File: config.mk
export PLATFORM = ihp-sg13g2
export DESIGN_NAME = cd_cfg_arbiter
export DESIGN_NICKNAME = d
export VERILOG_FILES = /design/src/rtl/cd_cfg_arbiter.sv
export SDC_FILE = /design/constraint.sdc
export NUM_CORES = 1
export LEC_CHECK = 0
export ABC_CLOCK_PERIOD_IN_PS = 3600
export BUFFER_PORTS_ARGS = -buffer_cell sg13g2_buf_2
export CAP_MARGIN = 40
export CELL_PAD_IN_SITES_DETAIL_PLACEMENT = 1
export CELL_PAD_IN_SITES_GLOBAL_PLACEMENT = 2
export CORE_MARGIN = 20
export CORE_UTILIZATION = 35
export CTS_CLUSTER_SIZE = 6
export DETAILED_ROUTE_END_ITERATION = 12
export PLACE_DENSITY = 0.95
export SKIP_LAST_GASP = 1
export SYNTH_ARGS = -nofsm -noshare
export SYNTH_HDL_FRONTEND = slang
export SYNTH_SLANG_ARGS = --single-unit
File: constraint.sdc
create_clock -name clk -period 3.6 [get_ports clk]
set_input_delay 0.18 -clock clk [delete_from_list [all_inputs] [get_ports clk]]
set_output_delay 0.18 -clock clk [all_outputs]
set_load 0.02 [all_outputs]
File: src/rtl/cd_cfg_arbiter.sv
// Round-robin arbiter sharing the clock-divider config port between N_REQ requesters.
// Issues one write at a time and follows the divider's ready drop/rise stall to report done or timeout.
module cd_cfg_arbiter #(
  parameter int N_REQ             = 3,
  parameter int WIDTH_CONFIG_ADDR = 4,
  parameter int WIDTH_CONFIG_DATA = 8,
  parameter int ACK_TIMEOUT       = 16,
  parameter int BUSY_TIMEOUT      = 4096
) (
  input  logic                                 clk,
  input  logic                                 rst,
  input  logic [N_REQ-1:0]                     req_valid,
  input  logic [N_REQ*WIDTH_CONFIG_ADDR-1:0]   req_addr,
  input  logic [N_REQ*WIDTH_CONFIG_DATA-1:0]   req_data,
  output logic [N_REQ-1:0]                     req_ready,
  output logic [N_REQ-1:0]                     req_done,
  output logic [N_REQ-1:0]                     req_err,
  output logic [WIDTH_CONFIG_ADDR-1:0]         c_addr,
  output logic [WIDTH_CONFIG_DATA-1:0]         c_data,
  output logic                                 c_valid,
  input  logic                                 c_ready,
  output logic                                 busy,
  output logic [$clog2(N_REQ)-1:0]             grant_id
);
  localparam int AW   = WIDTH_CONFIG_ADDR;
  localparam int DW   = WIDTH_CONFIG_DATA;
  localparam int GW   = $clog2(N_REQ);
  localparam int TMAX = (ACK_TIMEOUT > BUSY_TIMEOUT) ? ACK_TIMEOUT : BUSY_TIMEOUT;
  localparam int TW   = $clog2(TMAX) + 1;
  localparam logic [TW-1:0] ACK_LAST  = TW'(ACK_TIMEOUT - 1);
  localparam logic [TW-1:0] BUSY_LAST = TW'(BUSY_TIMEOUT - 1);

  typedef enum logic [2:0] {
    S_IDLE, S_ISSUE, S_WAIT_DROP, S_WAIT_RISE, S_DONE, S_ERR
  } state_t;

  state_t        state_q, state_d;
  logic [GW-1:0] rr_ptr_q, rr_ptr_d;
  logic [GW-1:0] grant_q, grant_d;
  logic [TW-1:0] timer_q, timer_d, timer_inc;
  logic [AW-1:0] c_addr_q, c_addr_d;
  logic [DW-1:0] c_data_q, c_data_d;
  logic [GW-1:0] win;
  logic [GW:0]   idx;
  logic          found;

  // First requesting index at or above rr_ptr, wrapping modulo N_REQ.
  always_comb begin
    win   = '0;
    found = 1'b0;
    idx   = '0;
    for (int i = 0; i < N_REQ; i++) begin
      idx = {1'b0, rr_ptr_q} + (GW+1)'(i);
      if (idx >= (GW+1)'(N_REQ)) idx = idx - (GW+1)'(N_REQ);
      if (!found && req_valid[idx[GW-1:0]]) begin
        found = 1'b1;
        win   = idx[GW-1:0];
      end
    end
  end

  assign timer_inc = (timer_q == '1) ? timer_q : timer_q + 1'b1;

  always_comb begin
    state_d   = state_q;
    rr_ptr_d  = rr_ptr_q;
    grant_d   = grant_q;
    timer_d   = timer_q;
    c_addr_d  = c_addr_q;
    c_data_d  = c_data_q;
    req_ready = '0;
    req_done  = '0;
    req_err   = '0;
    c_valid   = 1'b0;
    case (state_q)
      S_IDLE: begin
        if (c_ready && found) begin
          req_ready[win] = 1'b1;
          grant_d        = win;
          rr_ptr_d       = (win == GW'(N_REQ - 1)) ? '0 : win + 1'b1;
          c_addr_d       = req_addr[win*AW +: AW];
          c_data_d       = req_data[win*DW +: DW];
          state_d        = S_ISSUE;
        end
      end
      S_ISSUE: begin
        c_valid = 1'b1;
        timer_d = '0;
        state_d = S_WAIT_DROP;
      end
      S_WAIT_DROP: begin
        if (!c_ready) begin
          timer_d = '0;
          state_d = S_WAIT_RISE;
        end else if (timer_q >= ACK_LAST) begin
          // Divider absorbed the write without stalling.
          state_d = S_DONE;
        end else begin
          timer_d = timer_inc;
        end
      end
      S_WAIT_RISE: begin
        if (c_ready) begin
          state_d = S_DONE;
        end else if (timer_q >= BUSY_LAST) begin
          state_d = S_ERR;
        end else begin
          timer_d = timer_inc;
        end
      end
      S_DONE: begin
        req_done[grant_q] = 1'b1;
        state_d           = S_IDLE;
      end
      S_ERR: begin
        req_err[grant_q] = 1'b1;
        state_d          = S_IDLE;
      end
      default: state_d = S_IDLE;
    endcase
  end

  always_ff @(posedge clk or posedge rst) begin
    if (rst) begin
      state_q  <= S_IDLE;
      rr_ptr_q <= '0;
      grant_q  <= '0;
      timer_q  <= '0;
      c_addr_q <= '0;
      c_data_q <= '0;
    end else begin
      state_q  <= state_d;
      rr_ptr_q <= rr_ptr_d;
      grant_q  <= grant_d;
      timer_q  <= timer_d;
      c_addr_q <= c_addr_d;
      c_data_q <= c_data_d;
    end
  end

  assign c_addr   = c_addr_q;
  assign c_data   = c_data_q;
  assign busy     = (state_q != S_IDLE);
  assign grant_id = grant_q;

endmodule

==> results.cfg, run 1 <==
[global_routing]
grt_pass1_vias = 2047
grt_usage_pct = 6.39
overflow = 0
antenna_found_initial = 0
grt_max_degree = 9
grt_pass1_wl_um = 14000

[timing]
fin_crit_sh_pct = 47.0
setup_tns_ns = 0
fin_worst_hold_slack_ns = 0.222
drv_fanout = 0
max_freq_ghz = 0.591
setup_viol = 0
drv_slew = 0
final_hold_viol_count = 0
finalClockSkew_ns = 0.00232
slew-limit-headroom_pct = 83.2
rsz0062_at_grt = false
worst_pin_slew_ns = 0.420
layout_min_cycle_time_ns = 1.69

[worst_hold_path]
hold_depth = 3
hold_class = in -> reg
min-delay-start = req_data[4]
hold_end = c_data[4]

[clocking]
cts_buffers = 9
htree_levels = 3
clk_latency_ns = 0.22
cts_tree = done
postCtsSetupBuffers = 0
root_buffer = buf_4
max-clock-path-buffers = 2
cts_num_sinks = 31
postCtsResizedCells = 0
cts_hold_buffers = 0
clkTransAtPathRegs_ns = 0.04

[power]
combPwrFrac_pct = 37.5
p_switching_w = 0.000434
swShare_pct = 32.0
p_leak_nw = 338
p_seq_share_pct = 49.5
intPower_w = 0.000922
power_density_nw_per_um2 = 315
p_clk_share_pct = 13.0
irDropWorstVdd_v = 0.00268

[worst_setup_path]
start_kind = flip-flop
max_stage_delay_ns = 0.38
crit_slowest_cell = nand4_1
cp-end-kind = flip-flop
critPathRequiredTime_ns = 3.68
critPathLaunch = timer_q[0]
critical_path_arrival_ns = 1.77
reg2reg_depth = 6
critPathMaxFanout = 8
r2r-end = timer_q[1]
critPathKind = reg -> reg
reg2reg_slack_ns = 1.91
critPathTopFamily = simple AND/OR/NAND/NOR gates
crit_chain = nand4_1 > nor4_2 > or3_1 > nand2_2 > buf_1 > a221oi_1
worstReg2RegStart = timer_q[0]
critPathBufInv = 1

[die]
coreArea_sq_um = 9950
die_w_um = 141
die_height_um = 141
tap_cells = 0
rows = 26
io_pins = 67
dieArea_sq_um = 20000
initial_core_util_pct = 36.2

[drt]
viasPerCell = 6.08
wl_metal2_um = 5530
ant_nets = 0
metal4_length_um = 222
firstDrtPassIters = 4
wl_um = 9300
drc_errors = 0
drt_iter0_markers = 85
wl_metal3_um = 3550
vias = 1993
wl_per_cell_um = 28.4

[final_layout]
multiInputGateArea_sq_um = 1710
regArea_sq_um = 1520
utilization_pct = 43.3
syn2layout_area_growth_pct = 19.6
fill_cells = 744
drive_above_1_share_pct = 23.5
nNetsFinal = 371
n_antenna_cell = 0
fin_cells = 328

[synthesis]
synthDistinctLibCells = 27
ys_seq_area_share_pct = 42.2
yosysTopAreaCell = dfrbpq_1
synth_area_per_cell_sq_um = 14.5
synth_nets = 291
synth.most_common_cell = inv_1
ys_warn_count = 1
netlist_area_sq_um = 3600
synth_top_area_share_pct = 42.2
synth_cells = 249
synthTopCellsByArea = dfrbpq_1 (42%), a21o_1 (9.2%), inv_1 (5.9%)
synth.ff_latch_count = 31
ys_dominant_reg_cell = dfrbpq_1
synthTopCellsByCount = inv_1 (39), dfrbpq_1 (31), a21o_1 (26), nand2b_1 (21), and2_1 (16)

[placed_design]
dp_cells = 318
portBuffers = 66
gp_congestion = 0.460
dp_hpwl_um = 7500

[flow_run]
cap_viol_max_count = 0

[status]
status = finished clean
## final cells by class
cell class                 count  share of cell area [%]
multi-input combinational    164                    39.7
timing repair buffer          84                    16.9
clock inverter                 1                   0.126
inverter                      39                    4.93
clock buffer                   9                    3.03
sequential                    31                    35.3
## worst max path at each step
stage,endpoint,depth (start not counted)
4_1_cts,timer_q[1],6
5_1_grt,timer_q[1],6
3_3_place_gp,timer_q[1],6
2_1_floorplan,timer_q[1],7
6_report,timer_q[1],6
3_5_place_dp,timer_q[1],6
## sequential cells by signal, indices dropped and copies added (netlist names)
register  count
rr_ptr_q      1
timer_q      13
grant_id      2
c_addr        4
c_data        8
state_q       3
## cell families after synthesis
group                  count (synthesis)  share of synthesized area (%)
AO/OA/AOI/OAI                         68                           22.4
multiplexers                           1                          0.504
AND/OR/NAND/NOR                       95                           24.6
flip-flops                            31                           42.2
buffers and inverters                 54                           10.3
## placed cells by master (no fill, tap or decap), types with 3 or more instances in the layout
| cell | n |
|---|---|
| nand2b_1 | 21 |
| a21oi_1 | 5 |
| nand4_1 | 3 |
| nor4_1 | 4 |
| nand3b_1 | 3 |
| buf_2 | 66 |
| and2_1 | 16 |
| and4_1 | 3 |
| nor2_1 | 12 |
| a221oi_1 | 14 |
| nor2b_1 | 8 |
| a22oi_1 | 10 |
| buf_1 | 18 |
| buf_4 | 9 |
| nand3_1 | 7 |
| o21ai_1 | 13 |
| a21o_1 | 26 |
| dfrbpq_1 | 31 |
| nor3_1 | 6 |
| nand2_1 | 8 |
| inv_1 | 40 |
## power by group through the flow
stage	clock (W)	combinational, W	sequential (W)
3_3_place_gp	0	0.000502	0.000675
6_report	0.000176	0.000509	0.000672
4_1_cts	0.000181	0.000514	0.000673
2_1_floorplan	0	0.000317	0.000702
3_5_place_dp	0	0.000511	0.000677
5_1_grt	0.000196	0.000557	0.000682
## metrics by stage
| stage | worst slack, ns | power (W) | cell area [sq um] |
|---|---|---|---|
| 5_1_grt | 1.76 | 0.00144 | 4310 |
| 3_3_place_gp | 2.04 | 0.00118 | 4170 |
| 4_1_cts | 1.92 | 0.00137 | 4310 |
| 3_5_place_dp | 1.93 | 0.00119 | 4170 |
| 6_report | 1.91 | 0.00136 | 4310 |
| 2_1_floorplan | 2.40 | 0.00102 | 3600 |
## metal layers
layer	track usage (%)	vias to the layer above	share of wire (%)
Metal1	-	1033	-
Metal2	18.4	927	59
Metal3	8.44	33	38
Metal4	0	0	2.4
Metal5	0	-	0
## worst min-delay path: stages
cell and delay (ns):
buf_2 0.05, nand2b_1 0.06, a21o_1 0.09
No activity file was read; power rests on OpenSTA's default activity.
==> run 2: changes to the inputs <==
--- a/config.mk
+++ b/config.mk
@@ -5,16 +5,16 @@
 export SDC_FILE = /design/constraint.sdc
 export NUM_CORES = 1
 export LEC_CHECK = 0
-export ABC_CLOCK_PERIOD_IN_PS = 3600
+export ABC_CLOCK_PERIOD_IN_PS = 1350
 export BUFFER_PORTS_ARGS = -buffer_cell sg13g2_buf_2
 export CAP_MARGIN = 40
 export CELL_PAD_IN_SITES_DETAIL_PLACEMENT = 1
 export CELL_PAD_IN_SITES_GLOBAL_PLACEMENT = 2
 export CORE_MARGIN = 20
-export CORE_UTILIZATION = 35
+export CORE_UTILIZATION = 29
 export CTS_CLUSTER_SIZE = 6
 export DETAILED_ROUTE_END_ITERATION = 12
-export PLACE_DENSITY = 0.95
+export PLACE_DENSITY = 0.85
 export SKIP_LAST_GASP = 1
 export SYNTH_ARGS = -nofsm -noshare
 export SYNTH_HDL_FRONTEND = slang
==> constraint.sdc (replaced) <==
create_clock -name clk -period 1.35 [get_ports clk]
set_input_delay 0.0675 -clock clk [delete_from_list [all_inputs] [get_ports clk]]
set_output_delay 0.0675 -clock clk [all_outputs]
set_load 0.02 [all_outputs]
==> run 2 against run 1 <==
Register-to-register slack worse by 1.8 ns. Total power grew to 2.8 times the previous value. Global-route usage is 0.91 points lower. Routed wire length is 1.1% higher. Via count is 5.9% higher. Combinational power grew to 3.0 times the previous value. Largest power group unchanged.
==> results.cfg, run 2 (synthesized netlist as in run 1, its figures left out) <==
[power]
p_leak_nw = 429
irDropWorstVdd_v = 0.0127
power_density_nw_per_um2 = 826

[global_routing]
grt_pass1_vias = 2155
grt_use_metal4_pct = 0
grt_usage_pct = 5.48
antenna_found_initial = 0
grt_max_degree = 9
gr-usage-metal3_pct = 8.40
grt_pass1_wl_um = 14500
gr-usage-metal2_pct = 14.2
busiest_layer = Metal2
overflow = 0

[drt]
drt_iter0_markers = 134
vias = 2110
viasPerCell = 5.89
wl_um = 9400
firstDrtPassIters = 4
ant_nets = 0
drc_errors = 0
wl_per_cell_um = 26.3

[worst_setup_path]
critPathKind = reg -> reg
critPathTopFamily = simple AND/OR/NAND/NOR gates
max_stage_delay_ns = 0.21
path_common_cell = buf_1
critPathBufInv = 2
cp-end-kind = flip-flop
crit_chain = nand4_1 > nor4_2 > or3_1 > nand2_2 > buf_1 > buf_1 > a22oi_1
critical_path_arrival_ns = 1.36
crit_slowest_cell = dfrbpq_1
critPathRequiredTime_ns = 1.45
critPathMaxFanout = 5
start_kind = flip-flop

[clocking]
cts_num_sinks = 31
cts_buffers = 9
clk_latency_ns = 0.22
clkTransAtPathRegs_ns = 0.04
max-clock-path-buffers = 2
htree_levels = 3
cts_hold_buffers = 0
root_buffer = buf_4
cts_tree = done

[final_layout]
nNetsFinal = 401
n_antenna_cell = 0
final_area_sq_um = 4570
fill_cells = 906
syn2layout_area_growth_pct = 27.0
final_cell_mix = buf_2 (71), buf_1 (42), inv_1 (40)
largest_reg_flops = 13
final_common_cell = buf_2
regMostFlops = timer_q
drive_above_1_share_pct = 24.9

[placed_design]
gp_congestion = 0.576
portBuffers = 66
post_dp_cell_area_sq_um = 4350
dp_hpwl_um = 7720

[timing]
max_freq_ghz = 0.793
setup_tns_ns = 0
layout_min_cycle_time_ns = 1.26
finalClockSkew_ns = 0.00513
drv_slew = 0
setup_viol = 0
fin_worst_hold_slack_ns = 0.103
final_hold_viol_count = 0
drv_fanout = 0
fin_crit_sh_pct = 93.4
worst_pin_slew_ns = 0.215
slew-limit-headroom_pct = 91.4
rsz0062_at_grt = true

[die]
die_w_um = 151
dieArea_sq_um = 22900
io_pins = 67
die_height_um = 151
tap_cells = 0
coreArea_sq_um = 11700
initial_core_util_pct = 30.7
rows = 28

[flow_run]
cap_viol_max_count = 0

[status]
status = finished clean

[worst_hold_path]
hold_class = in -> reg
-- run 2: cell type report --
type                            instances  area [sq um]  area share (%)
Multi-Input combinational cell        164          1740            38.1
Sequential cell                        31          1520            33.2
Timing Repair Buffer                  114           963            21.1
Inverter                               39           212            4.64
Clock buffer                            9           131            2.86
Clock inverter                          1          5.44           0.119
-- run 2: final timing paths --
| path | endpoint | slack [ns] | startpoint | cells past startpoint |
|---|---|---|---|---|
| max in group asynchronous | rr_ptr_q[0] | 0.89 | rst | 3 |
| worst max register to register | timer_q[3] | 0.09 | timer_q[3] | 7 |
| min in group asynchronous | c_data[0] | 0.17 | rst | 2 |
| worst min-delay path | c_data[5] | 0.10 | req_data[5] | 3 |
| worst max-delay path | timer_q[3] | 0.09 | timer_q[3] | 7 |
| worst min register to register | timer_q[3] | 0.31 | timer_q[3] | 2 |
-- run 2: per-stage QoR --
stage / cells / utilization (%) / worst slack, ns / power (W)
3_3_place_gp: 341 / 37.1 / 0.0972 / 0.00322
4_1_cts: 352 / 38.3 / 0.0225 / 0.00373
6_report: 358 / 39.0 / 0.0888 / 0.00378
2_1_floorplan: 249 / - / 0.150 / 0.00272
3_5_place_dp: 341 / 37.1 / 0.0457 / 0.00324
5_1_grt: 358 / 39.0 / -0.0103 / 0.00401
-- run 2: per-layer routing --
metal | vias up | wire length, um
Metal1 | 1099 | -
Metal2 | 974 | 5010
Metal3 | 37 | 4210
Metal4 | 0 | 182
Metal5 | - | 0
-- run 2: power breakdown --
| group | internal (W) | total, W | switching (W) |
|---|---|---|---|
| Clock | 0.000246 | 0.000470 | 0.000224 |
| Sequential | 0.00165 | 0.00178 | 0.000134 |
| Combinational | 0.000684 | 0.00153 | 0.000843 |
-- run 2: worst register-to-register path: cells and delay by family, from the launching register on --
family                 cells  stage delay [ns]
buffers and inverters      2             0.18
AO/OA/AOI/OAI              1             0.07
flip-flops                 1             0.21
AND/OR/NAND/NOR            4             0.67
-- run 2: repair_timing --
action,4_1_cts,5_1_grt
setup buffers,1,6
setup endpoints to repair,2,10
pin swaps,0,3
gates resized for setup,0,7
==> run 3: changes to the inputs <==
--- a/config.mk
+++ b/config.mk
@@ -10,8 +10,10 @@
 export CAP_MARGIN = 40
 export CELL_PAD_IN_SITES_DETAIL_PLACEMENT = 1
 export CELL_PAD_IN_SITES_GLOBAL_PLACEMENT = 2
+export CORE_ASPECT_RATIO = 0.75
 export CORE_MARGIN = 20
 export CORE_UTILIZATION = 29
+export CTS_CLUSTER_DIAMETER = 200
 export CTS_CLUSTER_SIZE = 6
 export DETAILED_ROUTE_END_ITERATION = 12
 export PLACE_DENSITY = 0.85
==> run 3 against run 2 <==
Design area shrank 0.44%. Total power rose by 1.0%. Register-to-register slack is essentially flat. Critical path type unchanged. Largest cell class unchanged. Largest power group unchanged.
==> results.cfg, run 3 (synthesized netlist as in run 1, its figures left out) <==
[global_routing]
antenna_found_initial = 0
grt_pass1_vias = 2210
overflow = 0
grt_pass1_wl_um = 14800
grt_max_degree = 9
grt_usage_pct = 5.89

[placed_design]
gp_congestion = 0.502
dp_cells = 339
dp_hpwl_um = 7950
portBuffers = 66
post_dp_cell_area_sq_um = 4360

[die]
die_w_um = 169
io_pins = 67
rows = 24
initial_core_util_pct = 31.0
dieArea_sq_um = 23000
coreArea_sq_um = 11600
tap_cells = 0
die_height_um = 137

[drt]
top_layer_used = Metal4
wl_um = 9790
ant_nets = 0
viasPerCell = 5.83
drc_errors = 0
wl_per_cell_um = 27.7
wl_metal2_um = 5510
wl_metal3_um = 4240
drt_iter0_markers = 95
metal4_length_um = 39
vias = 2064
firstDrtPassIters = 4

[timing]
setup_viol = 0
max_freq_ghz = 0.791
setup_tns_ns = 0
final_hold_viol_count = 0
slew-limit-headroom_pct = 90.1
drv_fanout = 0
fin_crit_sh_pct = 93.6
worst_pin_slew_ns = 0.248
layout_min_cycle_time_ns = 1.26
drv_slew = 0
fin_worst_hold_slack_ns = 0.101
finalClockSkew_ns = 0.00507

[clocking]
root_buffer = buf_4
cts_num_sinks = 31
htree_levels = 3
max-clock-path-buffers = 2
clkTransAtPathRegs_ns = 0.04
cts_buffers = 9
clk_latency_ns = 0.22
cts_hold_buffers = 0
cts_tree = done

[final_layout]
nNetsFinal = 397
regArea_sq_um = 1520
final_area_sq_um = 4550
syn2layout_area_growth_pct = 26.4
largest_reg_flops = 13
multiInputGateArea_sq_um = 1720
utilization_pct = 39.2
n_antenna_cell = 0
final_cell_mix = buf_2 (70), inv_1 (40), buf_1 (37)
final_common_cell = buf_2
fin_cells = 354
drive_above_1_share_pct = 24.9
regMostFlops = timer_q
fill_cells = 876

[worst_hold_path]
hold_class = in -> reg

[flow_run]
cap_viol_max_count = 0

[power]
p_leak_nw = 426
irDropWorstVdd_v = 0.00697
power_density_nw_per_um2 = 838

[worst_setup_path]
cp-end-kind = flip-flop
critPathRequiredTime_ns = 1.46
critPathMaxFanout = 8
start_kind = flip-flop
critical_path_arrival_ns = 1.37
critPathKind = reg -> reg

[status]
status = finished clean
run 3: critical path, stage by stage, from the launching register on:
cell,delay (ns)
dfrbpq_1,0.23
nor2b_1,0.15
o21ai_1,0.08
a21oi_1,0.18
buf_1,0.23
a221oi_1,0.14
a21o_1,0.14
run 3: worst paths after layout:
| kind | end | cells after the start | startpoint | slack [ns] |
|---|---|---|---|---|
| worst max register to register | c_addr[1] | 6 | rr_ptr_q[0] | 0.09 |
| worst min register to register | timer_q[3] | 2 | timer_q[3] | 0.31 |
| min in group asynchronous | timer_q[7] | 2 | rst | 0.15 |
| max in group asynchronous | timer_q[1] | 3 | rst | 0.88 |
| worst min-delay path | c_data[4] | 3 | req_data[4] | 0.10 |
| worst max-delay path | c_addr[1] | 6 | rr_ptr_q[0] | 0.09 |
run 3: per-layer routing:
layer | track usage (%) | vias up
Metal4 | 0 | 0
Metal5 | 0 | -
Metal1 | - | 1091
Metal2 | 15.2 | 957
Metal3 | 9.20 | 16
run 3: cell type report:
type                            instances  area share [%]
Inverter                               39            4.66
Multi-Input combinational cell        164            37.7
Clock inverter                          1           0.120
Sequential cell                        31            33.4
Timing Repair Buffer                  110            21.2
Clock buffer                            9            2.87
run 3: where the power goes:
part | switching (W) | internal (W)
sequential | 0.000142 | 0.00165
combinational | 0.000850 | 0.000701
clock | 0.000228 | 0.000246
run 3: per-stage QoR:
stage | total power [W] | worst slack [ns]
2_1_floorplan | 0.00272 | 0.150
3_3_place_gp | 0.00326 | 0.125
3_5_place_dp | 0.00330 | 0.0763
4_1_cts | 0.00379 | 0.0280
5_1_grt | 0.00404 | -0.0163
6_report | 0.00382 | 0.0861
run 3: timing repair:
action,4_1_cts,5_1_grt
setup buffers,1,4
resized for setup,3,4
endpoints found under the setup margin,3,15
pin swaps,0,1
